<file path="src/rtl/sap_prog_loader.sv">
// SAP-1 program loader: streams DEPTH bytes into RAM from addr 0 and holds the CPU in clear until done.
// Latency: byte accepted at edge M is written during the following cycle; peak rate 1 byte / 2 cycles.
// Backpressure: in_ready is a registered grant; optional trailing checksum under SAP_LOADER_CHECKSUM_EN.
module sap_prog_loader #(
    parameter int ADDR_W = 4,
    parameter int DATA_W = 8,
    parameter int DEPTH  = 16
) (
    input  logic              clk,
    input  logic              clr,
    input  logic              load_start,
    input  logic              load_abort,
    input  logic              in_valid,
    input  logic [DATA_W-1:0] in_data,
    output logic              in_ready,
    output logic [ADDR_W-1:0] ram_addr,
    output logic [DATA_W-1:0] ram_data,
    output logic              ram_we,
    output logic              bus_grant_cpu,
    output logic              cpu_clr,
    output logic              busy,
    output logic              done,
    output logic              prog_valid,
    output logic              err
);

    localparam int CNT_W = ADDR_W + 1;

    typedef enum logic [2:0] {
        S_IDLE   = 3'd0,
        S_ACCEPT = 3'd1,
        S_WRITE  = 3'd2,
`ifdef SAP_LOADER_CHECKSUM_EN
        S_CHECK  = 3'd3,
`endif
        S_DONE   = 3'd4
    } state_t;

    state_t              state_q, state_d;
    logic [CNT_W-1:0]    cnt_q, cnt_d;
    logic [ADDR_W-1:0]   ram_addr_q, ram_addr_d;
    logic [DATA_W-1:0]   ram_data_q, ram_data_d;
    logic                ram_we_q, ram_we_d;
    logic                in_ready_q, in_ready_d;
    logic                grant_q, grant_d;
    logic                cpu_clr_q, cpu_clr_d;
    logic                busy_q, busy_d;
    logic                done_q, done_d;
    logic                pvalid_q, pvalid_d;
    logic                fail_d;
`ifdef SAP_LOADER_CHECKSUM_EN
    logic [DATA_W-1:0]   sum_q, sum_d;
    logic                err_q, err_d;
`endif

    logic xfer;
    logic abort;
    logic last_byte;

    assign xfer      = in_valid && in_ready_q;
    assign abort     = load_abort && (state_q != S_IDLE);
    assign last_byte = (cnt_q + CNT_W'(1)) == CNT_W'(DEPTH);

    always_ff @(posedge clk or posedge clr) begin
        if (clr) begin
            state_q    <= S_IDLE;
            cnt_q      <= '0;
            ram_addr_q <= '0;
            ram_data_q <= '0;
            ram_we_q   <= 1'b0;
            in_ready_q <= 1'b0;
            grant_q    <= 1'b1;
            cpu_clr_q  <= 1'b1;
            busy_q     <= 1'b0;
            done_q     <= 1'b0;
            pvalid_q   <= 1'b0;
`ifdef SAP_LOADER_CHECKSUM_EN
            sum_q      <= '0;
            err_q      <= 1'b0;
`endif
        end else begin
            state_q    <= state_d;
            cnt_q      <= cnt_d;
            ram_addr_q <= ram_addr_d;
            ram_data_q <= ram_data_d;
            ram_we_q   <= ram_we_d;
            in_ready_q <= in_ready_d;
            grant_q    <= grant_d;
            cpu_clr_q  <= cpu_clr_d;
            busy_q     <= busy_d;
            done_q     <= done_d;
            pvalid_q   <= pvalid_d;
`ifdef SAP_LOADER_CHECKSUM_EN
            sum_q      <= sum_d;
            err_q      <= err_d;
`endif
        end
    end

    always_comb begin
        state_d = state_q;
        case (state_q)
            S_IDLE:   if (load_start) state_d = S_ACCEPT;
            S_ACCEPT: if (xfer) state_d = S_WRITE;
            S_WRITE: begin
                if (last_byte) begin
`ifdef SAP_LOADER_CHECKSUM_EN
                    state_d = S_CHECK;
`else
                    state_d = S_DONE;
`endif
                end else begin
                    state_d = S_ACCEPT;
                end
            end
`ifdef SAP_LOADER_CHECKSUM_EN
            S_CHECK:  if (xfer) state_d = S_DONE;
`endif
            S_DONE:   state_d = S_IDLE;
            default:  state_d = S_IDLE;
        endcase
        if (abort) state_d = S_IDLE;
    end

    // Output registers are loaded from the next state so every flag lines up with the state it describes.
    always_comb begin
        cnt_d      = cnt_q;
        ram_addr_d = ram_addr_q;
        ram_data_d = ram_data_q;
        grant_d    = grant_q;
        cpu_clr_d  = cpu_clr_q;
        pvalid_d   = pvalid_q;
`ifdef SAP_LOADER_CHECKSUM_EN
        sum_d      = sum_q;
        err_d      = err_q;
`endif

        if (state_q == S_IDLE && load_start) begin
            cnt_d     = '0;
            pvalid_d  = 1'b0;
            grant_d   = 1'b0;
            cpu_clr_d = 1'b1;
`ifdef SAP_LOADER_CHECKSUM_EN
            sum_d     = '0;
            err_d     = 1'b0;
`endif
        end

        if (state_q == S_ACCEPT && xfer && !abort) begin
            ram_data_d = in_data;
            ram_addr_d = cnt_q[ADDR_W-1:0];
`ifdef SAP_LOADER_CHECKSUM_EN
            sum_d      = sum_q + in_data;
`endif
        end

        if (state_q == S_WRITE && !abort) cnt_d = cnt_q + CNT_W'(1);

`ifdef SAP_LOADER_CHECKSUM_EN
        if (state_q == S_CHECK && xfer && !abort) err_d = (in_data != sum_q);
        fail_d = err_d;
`else
        fail_d = 1'b0;
`endif

        if (state_d == S_DONE && state_q != S_DONE) begin
            grant_d   = 1'b1;
            pvalid_d  = !fail_d;
            cpu_clr_d = fail_d;
        end

        if (abort) grant_d = 1'b1;

        in_ready_d = (state_d == S_ACCEPT)
`ifdef SAP_LOADER_CHECKSUM_EN
                     || (state_d == S_CHECK)
`endif
                     ;
        ram_we_d   = (state_d == S_WRITE);
        busy_d     = (state_d != S_IDLE);
        done_d     = (state_d == S_DONE);
    end

    assign in_ready      = in_ready_q;
    assign ram_addr      = ram_addr_q;
    assign ram_data      = ram_data_q;
    // An abort arriving during the write cycle must keep the strobe off before the RAM samples it.
    assign ram_we        = ram_we_q & ~load_abort;
    assign bus_grant_cpu = grant_q;
    assign cpu_clr       = cpu_clr_q;
    assign busy          = busy_q;
    assign done          = done_q;
    assign prog_valid    = pvalid_q;
`ifdef SAP_LOADER_CHECKSUM_EN
    assign err           = err_q;
`else
    assign err           = 1'b0;
`endif

endmodule

</file>
<file path="config.mk">
export PLATFORM = asap7
export DESIGN_NAME = sap_prog_loader
export DESIGN_NICKNAME = d
export VERILOG_FILES = /design/src/rtl/sap_prog_loader.sv
export SDC_FILE = /design/constraint.sdc
export NUM_CORES = 1
export LEC_CHECK = 0
export BUFFER_PORTS_ARGS = -buffer_cell BUFx2_ASAP7_75t_R
export CAP_MARGIN = 15
export CORE_ASPECT_RATIO = 1.5
export CORE_MARGIN = 1
export CORE_UTILIZATION = 30
export CORNER = BC
export DETAILED_ROUTE_END_ITERATION = 12
export GPL_ROUTABILITY_DRIVEN = 0
export PLACE_DENSITY = 0.51
export SYNTH_ARGS = -nofsm -noshare
export SYNTH_HDL_FRONTEND = slang
export SYNTH_SLANG_ARGS = --single-unit
</file>
<file path="constraint.sdc">
# times in ps, capacitances in fF
create_clock -name clk -period 163 [get_ports clk]
set_input_delay 16.3 -clock clk [delete_from_list [all_inputs] [get_ports clk]]
set_output_delay 16.3 -clock clk [all_outputs]
set_load 10 [all_outputs]
</file>
==> run_results.csv, run 1 <==
group,metric,value,unit
grt,grt_remaining_overflow,0,
synthesis,synth_top_area_share,53.84,%
synthesis,yosysTopAreaCell,"DFFASRHQNx1",
grt,grt_usage,4.669,%
cts,cts.reportedPaths.clkPinSlew,30,ps
grt,grt_pass1_wl,539,um
grt,grt_max_degree,21,
synthesis,netlist_top_cells_area,"DFFASRHQNx1 (54%), OA21x2 (7.2%), INVx1 (7.0%)",
route,vias_per_cell,4.683,
critical_path,crit_fanout,9,
sta,max-slew-margin-rel,84.82,%
sta,setup_slack,1.867,ps
critical_path,startpoint_type,"flop",
place,port_buffers,31,
synthesis,synthesis.area,16.90,um^2
sta,setup_viol,0,
die,rows,33,
route,dr.pass1.iters,2,
sta,tightest_slew,48.59,ps
cells_and_area,multiInputGateArea,6.007,um^2
place,hpwl,270.3,um
die,die_w,8.127,um
place,post-place-ws,0.8119,ps
route,vias,1180,
critical_path,required,187,ps
cells_and_area,seqCellArea,9.098,um^2
sta,fin_crit,161.1,ps
synthesis,postSynthCellCount,118,
min_path,hp-class,"primary input to flop",
synthesis,yosys_warnings,1,
critical_path,path_cells,"INVx4 > OR5x1 > BUFx6f > NAND2x1 > OA21x2",
sta,timing.final.crit_share,98.85,%
power_and_ir_drop,pwr-share-clk,9.0,%
die,die_y,11.19,um
die,die_area,90.95,um^2
job,drv_cap,0,
grt,first_global_vias,1272,
power_and_ir_drop,cellLeakagePower,0.01239,uW
power_and_ir_drop,switching_share,47.78,%
sta,hold_viol,0,
sta,finClkSkew,3.516,ps
cts,cts_tree,"built",
route,drt.antenna.violating_nets,0,
power_and_ir_drop,vdd_ir_drop_max,0.006407,V
cells_and_area,n_fill_cell,310,
power_and_ir_drop,power,1078,uW
cts,numCtsBuffers,3,
cts,cts_sinks,24,
cts,cts_buffer_depth,2,
power_and_ir_drop,power.density,45880,nW/um^2
critical_path,cp_slowest_stage_delay,58,ps
sta,max_freq,6206,MHz
power_and_ir_drop,p_int,562.8,uW
power_and_ir_drop,power.switching,514.9,uW
critical_path,crit_family,"flip-flops",
cells_and_area,diodes,0,
status,status,"completed",
sta,grt_setup_unrepaired,"true",
cells_and_area,nets,200,
power_and_ir_drop,combPwrFrac,59.1,%
place,place_inst,244,
cells_and_area,fin_cells,252,
route,wire_per_inst,1.313,um
critical_path,path_class,"flop to flop",
critical_path,slowest_stage,"DFFASRHQNx1",
cells_and_area,final_area,23.49,um^2
critical_path,worst-path-buf-inv,2,
place,post_dp_cell_area,22.63,um^2
route,finalWirelength,331,um
critical_path,end_kind,"flop",
sta,slew_viol_final,0,
die,core,53.89,um^2
cts,htree_num_levels,1,
route,route.detailed.drc,0,
power_and_ir_drop,seqPwrFrac,31.9,%
cells_and_area,fin_util,43.59,%
synthesis,ys_types,25,
synthesis,yosysSeqAreaShare,53.84,%
synthesis,avgSynthCellArea,0.1432,um^2
route,drtIter0Drc,4,
synthesis,synth-seq-cells,24,
cells_and_area,layout-drive-gt1-share,44.62,%
cells_and_area,syn2layout_area_growth,39.00,%
cts,clk_latency,36,ps
critical_path,cp.arrival,185,ps
die,io-pin-count,33,
die,start_util,31.36,%
cts,root_buffer,"BUFx2",
## state kept, by name, indices dropped and copies added, names as in the netlist
register	flops
cpu_clr	1
in_ready	1
bus_grant_cpu	1
ram_addr	4
busy	1
ram_data	8
cnt_q	5
ram_we_q	1
done	1
prog_valid	1
## final cells by class
cell class              count  share of cell area [%]
inverters                  29                   5.649
tie cells                  25                   4.655
multi-input cells          59                   25.57
repair buffers             45                   15.95
flip-flops and latches     24                   38.73
clock buffers               3                  0.9311
well taps                  66                   8.194
clock inverters             1                  0.3104
## synthesized netlist by cell type
| library cell | instances |
|---|---|
| INVx1 | 27 |
| OR2x4 | 6 |
| INVx2 | 1 |
| OA211x2 | 2 |
| AO32x1 | 1 |
| AO211x2 | 1 |
| OR2x2 | 6 |
| AND2x2 | 3 |
| DFFASRHQNx1 | 24 |
| BUFx2 | 1 |
| INVx4 | 1 |
| AOI21x1 | 1 |
| BUFx6f | 2 |
| OA21x2 | 12 |
| OR5x1 | 1 |
| TIELOx1 | 1 |
| AOI22x1 | 1 |
| AO21x1 | 10 |
| NAND2x1 | 6 |
| NOR2x2 | 1 |
| NOR2x1 | 1 |
| BUFx3 | 1 |
| OR4x1 | 1 |
| TIEHIx1 | 1 |
| AND3x1 | 6 |
## worst reg2reg max path, stage delays in order, from the launching register on
cell,delay [ps]
DFFASRHQNx1,58
INVx4,7
OR5x1,36
BUFx6f,21
NAND2x1,10
OA21x2,16
## final timing paths
kind                                startpoint                      end  slack [ps]  depth (start not counted)
max                             done$_DFF_PP0_  ram_addr[3]$_DFFE_PP0P_           2                          5
min                                 in_data[1]  ram_data[1]$_DFFE_PP0P_           2                          3
max reg2reg                     done$_DFF_PP0_  ram_addr[3]$_DFFE_PP0P_           2                          5
min reg2reg                cpu_clr$_DFFE_PP1P_      cpu_clr$_DFFE_PP1P_          44                          1
max in group asynchronous                  clr  ram_addr[3]$_DFFE_PP0P_         109                          5
min in group asynchronous                  clr  ram_data[7]$_DFFE_PP0P_           3                          4
## logic make-up (layout without fill, tap and decap cells)
logic type	count (synthesis)	after routing	synth area share, %
flops	24	24	53.84
simple gates	31	31	17.69
compound gates	28	28	17.43
other cells	2	25	0.5177
buf+inv	33	78	10.53
## power groups by stage
stage | clock [uW] | combinational [uW] | sequential (uW)
2_1_floorplan | 0 | 505 | 351
3_3_place_gp | 0 | 631 | 349
3_5_place_dp | 0 | 633 | 350
4_1_cts | 100 | 637 | 344
5_1_grt | 105 | 657 | 349
6_report | 97.1 | 637 | 344
## through the flow
stage               hold WS (ps)  TNS (ps)
floorplan                  23.26    -66.52
global placement           25.34         0
detailed placement         25.42         0
CTS                       0.8043         0
global route              0.5831    -12.05
finish                     1.955         0
## metal layers
metal	vias up	wire length, um	track usage, %
M1	474	-	-
M2	643	115	7.772
M3	43	176	10.67
M4	20	22	2.081
M5	0	17	2.141
M6	0	0	0
M7	-	0	0
## cell usage in the layout (no fill, tap or decap), types with 2 or more instances in the layout
| cell | count |
|---|---|
| OA211x2 | 2 |
| OR2x4 | 6 |
| BUFx3 | 9 |
| AND2x2 | 2 |
| TIEHIx1 | 24 |
| BUFx6f | 2 |
| BUFx2 | 36 |
| AO21x1 | 10 |
| NAND2x1 | 6 |
| INVx1 | 27 |
| AND3x1 | 5 |
| OA21x2 | 12 |
| DFFASRHQNx1 | 24 |
| OR2x2 | 6 |
## timing repair
action | 4_1_cts | 5_1_grt
pin swaps | 1 | 0
endpoints found under the setup margin | 5 | 6
setup buffers | 0 | 1
hold buffers | 3 | 0
gates resized for setup | 3 | 3
hold endpoints to repair | 5 | 0
(Power assumes the default switching activity.)
==> run 2: changes to the inputs <==
--- a/config.mk
+++ b/config.mk
@@ -5,6 +5,7 @@
 export SDC_FILE = /design/constraint.sdc
 export NUM_CORES = 1
 export LEC_CHECK = 0
+export ABC_AREA = 1
 export BUFFER_PORTS_ARGS = -buffer_cell BUFx2_ASAP7_75t_R
 export CAP_MARGIN = 15
 export CORE_ASPECT_RATIO = 1.5
@@ -14,6 +15,7 @@
 export DETAILED_ROUTE_END_ITERATION = 12
 export GPL_ROUTABILITY_DRIVEN = 0
 export PLACE_DENSITY = 0.51
+export REMOVE_ABC_BUFFERS = 1
 export SYNTH_ARGS = -nofsm -noshare
 export SYNTH_HDL_FRONTEND = slang
 export SYNTH_SLANG_ARGS = --single-unit
==> run_results.csv, run 2 <==
group,metric,value,unit
die,die_y,11.51,um
cts,cts_buffer_depth,2,
cts,root_buffer,"BUFx2",
sta,fin_crit,156.9,ps
route,wire_per_inst,1.233,um
route,wl_m2,113,um
min_path,hold_depth,3,
synthesis,synth_top_area_share,50.28,%
min_path,worstHoldStart,"in_data[6]",
cells_and_area,nets,216,
critical_path,r2r_start,"done$_DFF_PP0_",
die,rows,34,
synthesis,yosysTopAreaCell,"DFFASRHQNx1",
cts,htree_num_levels,1,
cts,cts_sinks,24,
cts,cts.reportedPaths.clkPinSlew,30,ps
critical_path,cp-startpoint,"done$_DFF_PP0_",
place,post-place-ws,5.448,ps
synthesis,synthesis.area,18.09,um^2
sta,finClkSkew,2.948,ps
route,finalWirelength,333,um
place,hpwl,260.1,um
critical_path,crit_fanout,26,
grt,first_global_vias,1286,
job,drv_cap,0,
critical_path,cp.arrival,182,ps
min_path,hp-class,"primary input to flop",
die,io-pin-count,33,
critical_path,r2r-end,"ram_addr[1]$_DFFE_PP0P_",
critical_path,end_kind,"flop",
sta,setup_slack,6.064,ps
cells_and_area,final_common_cell,"BUFx2",
route,dr_wl_m4,25,um
cts,clk_latency,36,ps
synthesis,netlist_top_cells_area,"DFFASRHQNx1 (50%), NOR2x1 (9.2%), INVx1 (6.5%)",
synthesis,async_reset_ff_share,100.0,%
critical_path,path_class,"flop to flop",
sta,slew_viol_final,0,
cells_and_area,layout-drive-gt1-share,36.14,%
critical_path,r2r_cells,5,
sta,max_freq,6372,MHz
synthesis,avgSynthCellArea,0.1425,um^2
sta,timing.final.crit_share,96.28,%
sta,hold_viol,0,
die,start_util,31.47,%
sta,setup_viol,0,
status,status,"completed",
critical_path,rrSetupSlack,6,ps
power_and_ir_drop,power,1022,uW
die,core,57.50,um^2
die,die_area,96.02,um^2
place,port_buffers,31,
synthesis,yosysSeqAreaShare,50.28,%
grt,grt_usage,4.494,%
synthesis,postSynthCellCount,127,
cts,cts_tree,"built",
critical_path,startpoint_type,"flop",
grt,grt_max_degree,27,
synthesis,synthTopCellsByCount,"INVx1 (27), DFFASRHQNx1 (24), NOR2x1 (19), AO21x1 (13), NAND2x1 (11)",
cells_and_area,largest_register_ffs,8,
sta,max-slew-margin-rel,87.98,%
cells_and_area,syn2layout_area_growth,36.58,%
sta,tightest_slew,38.47,ps
synthesis,yosysMostFrequentCell,"INVx1",
route,drtIter0Drc,7,
route,vias,1256,
route,vias_per_cell,4.652,
synthesis,ys_types,20,
route,dr.pass1.iters,2,
synthesis,synth_flop_cell,"DFFASRHQNx1",
power_and_ir_drop,vdd_ir_drop_max,0.005954,V
cells_and_area,layout_common_cells,"BUFx2 (48), INVx1 (27), DFFASRHQNx1 (24), TIEHIx1 (24), NOR2x1 (19)",
critical_path,required,188,ps
sta,grt_setup_unrepaired,"true",
synthesis,yosys_warnings,1,
route,route.detailed.drc,0,
synthesis,synth-seq-cells,24,
grt,grt_pass1_wl,556,um
power_and_ir_drop,cellLeakagePower,0.01128,uW
min_path,min_to,"ram_data[6]$_DFFE_PP0P_",
route,drt.antenna.violating_nets,0,
die,die_w,8.341,um
cts,numCtsBuffers,3,
route,dr_wl_m3,177,um
grt,grt_remaining_overflow,0,
cells_and_area,diodes,0,
power_and_ir_drop,power.density,41340,nW/um^2
## run 2: cell count changes after synthesis, moves of 3 or more
cell,delta
AND3x1,-6
OA21x2,-10
NOR2x1,+18
AOI21x1,+5
NAND2x1,+5
AO21x1,+3
OR2x2,-6
OAI21x1,+5
OR2x4,-6
## run 2: critical path, stage by stage (launching register included)
cell and delay (ps):
DFFASRHQNx1 56, NAND2x1 14, NOR2x1 13, AND2x6 27
NAND2x1 12, OA21x2 16
## run 2: worst max path at each step
stage,cells after the start,slack [ps],endpoint
4_1_cts,5,0.3,ram_addr[1]$_DFFE_PP0P_
6_report,5,6,ram_addr[1]$_DFFE_PP0P_
3_3_place_gp,6,6,bus_grant_cpu$_DFFE_PP1P_
2_1_floorplan,4,9,cnt_q[1]$_DFFE_PP0P_
5_1_grt,5,-1,ram_addr[1]$_DFFE_PP0P_
3_5_place_dp,5,5,ram_addr[1]$_DFFE_PP0P_
## run 2: through the flow
| step | util, % | instance area (um^2) | hold slack, ps | cells | TNS [ps] |
|---|---|---|---|---|---|
| 2_1_floorplan | - | 18.36 | 19.22 | 146 | 0 |
| 6_report | 42.98 | 24.71 | 1.859 | 270 | 0 |
| 4_1_cts | 42.01 | 24.16 | 0.6175 | 264 | 0 |
| 3_5_place_dp | 40.06 | 23.04 | 31.40 | 250 | 0 |
| 3_3_place_gp | 40.06 | 23.04 | 31.51 | 250 | 0 |
| 5_1_grt | 42.98 | 24.71 | 0.1396 | 270 | -1.570 |
## run 2: per-layer routing
metal	track usage (%)	part of all wire, %	vias up
M6	0	0	0
M3	9.516	53	63
M1	-	-	499
M2	8.959	34	675
M4	1.496	7.5	19
M5	1.910	4.5	0
M7	0	0	-
## run 2: what timing repair did
action	4_1_cts	5_1_grt
hold buffers	10	5
resized for setup	0	3
setup buffers	0	1
endpoints found under the hold margin	34	5
setup endpoints to repair	0	10
## run 2: final cells by class
cell class,count,area [um^2]
inverters,28,1.268
fillers,312,32.79
repair buffers,52,3.893
multi-input cells,69,6.984
well taps,68,1.983
flip-flops and latches,24,9.098
tie cells,25,1.094
clock buffers,4,0.3937
## run 2: power breakdown
part | internal [uW] | switching [uW]
combinational | 187 | 382
clock | 52.8 | 66.6
sequential | 280 | 52.6
total | 520 | 502
## run 2: logic make-up (layout without fill, tap and decap cells)
group,count (synthesis),count (layout),synth area share [%]
flops,24,24,50.28
buf+inv,32,84,11.12
simple gates,40,40,21.60
xor+xnor,1,1,0.8864
compound gates,28,28,15.63
other cells,2,25,0.4835
==> run 3: changes to the inputs <==
--- a/config.mk
+++ b/config.mk
@@ -8,13 +8,15 @@
 export ABC_AREA = 1
 export BUFFER_PORTS_ARGS = -buffer_cell BUFx2_ASAP7_75t_R
 export CAP_MARGIN = 15
+export CELL_PAD_IN_SITES_DETAIL_PLACEMENT = 1
+export CELL_PAD_IN_SITES_GLOBAL_PLACEMENT = 2
 export CORE_ASPECT_RATIO = 1.5
 export CORE_MARGIN = 1
 export CORE_UTILIZATION = 30
 export CORNER = BC
 export DETAILED_ROUTE_END_ITERATION = 12
 export GPL_ROUTABILITY_DRIVEN = 0
-export PLACE_DENSITY = 0.51
+export PLACE_DENSITY = 0.71
 export REMOVE_ABC_BUFFERS = 1
 export SYNTH_ARGS = -nofsm -noshare
 export SYNTH_HDL_FRONTEND = slang
==> run_results.csv, run 3 (synthesis gave the netlist of run 2 again) <==
group,metric,value,unit
route,wire_per_inst,1.262,um
critical_path,path_class,"flop to flop",
die,start_util,31.47,%
die,die_area,96.02,um^2
min_path,hp-class,"primary input to flop",
cts,clk_latency,36,ps
sta,timing.final.crit_share,98.23,%
sta,fin_setup_tns,0,ps
critical_path,cp_common_cell,"NAND2x1",
cells_and_area,layout-drive-gt1-share,33.85,%
grt,grt_usage,4.494,%
critical_path,startpoint_type,"flop",
route,vias,1200,
die,rows,34,
route,route.detailed.drc,0,
cts,htree_num_levels,1,
power_and_ir_drop,vdd_ir_drop_max,0.004794,V
die,io-pin-count,33,
critical_path,required,187,ps
place,port_buffers,31,
cells_and_area,diodes,0,
cells_and_area,fin_util,42.17,%
critical_path,slowest_stage,"DFFASRHQNx1",
cells_and_area,layout_common_cells,"BUFx2 (42), INVx1 (27), DFFASRHQNx1 (24), TIEHIx1 (24), NOR2x1 (19)",
sta,slew_viol_final,0,
route,finalWirelength,332,um
sta,setup_viol,0,
critical_path,crit_family,"simple AND/OR/NAND/NOR gates",
critical_path,crit_fanout,26,
status,status,"completed",
route,vias_per_cell,4.563,
cells_and_area,largest_register_ffs,8,
sta,whs,0.7479,ps
cells_and_area,nets,209,
cells_and_area,fin_cells,263,
job,drv_cap,0,
route,dr.pass1.iters,2,
cts,cts_buffer_depth,2,
route,drtIter0Drc,14,
critical_path,cp_slowest_stage_delay,56,ps
grt,grt_remaining_overflow,0,
power_and_ir_drop,power.density,42010,nW/um^2
cells_and_area,final_common_cell,"BUFx2",
sta,finClkSkew,2.940,ps
die,core,57.50,um^2
sta,hold_viol,0,
cts,cts_tree,"built",
cts,cts_sinks,24,
grt,first_global_vias,1283,
grt,grt_max_degree,27,
power_and_ir_drop,cellLeakagePower,0.01102,uW
cells_and_area,syn2layout_area_growth,34.00,%
cts,numCtsBuffers,3,
sta,fin_crit,160.1,ps
place,place_inst,249,
critical_path,path_cells,"NAND2x1 > NOR2x1 > AND2x6 > NAND2x1 > OA21x2",
critical_path,worst-path-buf-inv,0,
die,die_w,8.341,um
place,post-place-ws,4.716,ps
grt,grt_pass1_wl,558,um
cts,cts.reportedPaths.clkPinSlew,29,ps
cts,root_buffer,"BUFx2",
sta,setup_slack,2.893,ps
sta,max-slew-margin-rel,71.43,%
critical_path,end_kind,"flop",
critical_path,cp.arrival,184,ps
sta,tightest_slew,91.41,ps
die,die_y,11.51,um
route,drt.antenna.violating_nets,0,
sta,max_freq,6246,MHz
sta,grt_setup_unrepaired,"false",
place,hpwl,266.4,um
[run 3: path summary, 6_finish.rpt]
path	cells after the start	start	endpoint	slack, ps
setup / recovery	5	done$_DFF_PP0_	ram_addr[1]$_DFFE_PP0P_	3
min in group asynchronous	3	clr	cnt_q[4]$_DFFE_PP0P_	7
setup reg to reg	5	done$_DFF_PP0_	ram_addr[1]$_DFFE_PP0P_	3
hold reg to reg	1	cnt_q[4]$_DFFE_PP0P_	cnt_q[4]$_DFFE_PP0P_	47
max in group asynchronous	4	clr	ram_addr[2]$_DFFE_PP0P_	104
hold / removal	4	load_abort	in_ready$_DFF_PP0_	0.7
[run 3: cell type report]
type                       count  area (um^2)
fill                         394        33.26
sequential                    24        9.098
multi-input combinational     69        6.984
timing repair buffer          45        3.426
tap                           68        1.983
inverter                      28        1.268
tie                           25        1.094
clock buffer                   4       0.3937
[run 3: timing repair]
action	in CTS	in global routing
gates resized for setup	0	3
hold buffers	9	0
setup endpoints to repair	0	10
setup buffers	0	1
hold endpoints to repair	18	0
[run 3: layer usage]
| layer | wire length [um] | share of wire, % | vias to the layer above | GRT usage, % |
|---|---|---|---|---|
| M7 | 0 | 0 | - | 0 |
| M5 | 13 | 3.9 | 0 | 1.780 |
| M4 | 24 | 7.2 | 15 | 1.452 |
| M6 | 0 | 0 | 0 | 0 |
| M3 | 180 | 54 | 49 | 9.997 |
| M2 | 113 | 34 | 651 | 8.511 |
| M1 | - | - | 485 | - |
[run 3: power breakdown]
part           switching, uW  internal (uW)
Combinational            384            185
Sequential              49.9            280
Clock                   66.7           52.8
Total                    501            518
[run 3: worst reg2reg max path, delay by kind of cell (launching register included)]
kind	cells	stage delay, ps
flip-flops	1	56
AO/OA/AOI/OAI	1	17
AND/OR/NAND/NOR	4	76
[run 3: through the flow]
step                      cell area (um^2)  total power [uW]
after floorplan                      18.36             779.1
after global placement               23.01             888.4
after detailed placement             23.01             893.7
after CTS                            24.06              1017
after global routing                 24.25              1053
final                                24.25              1019
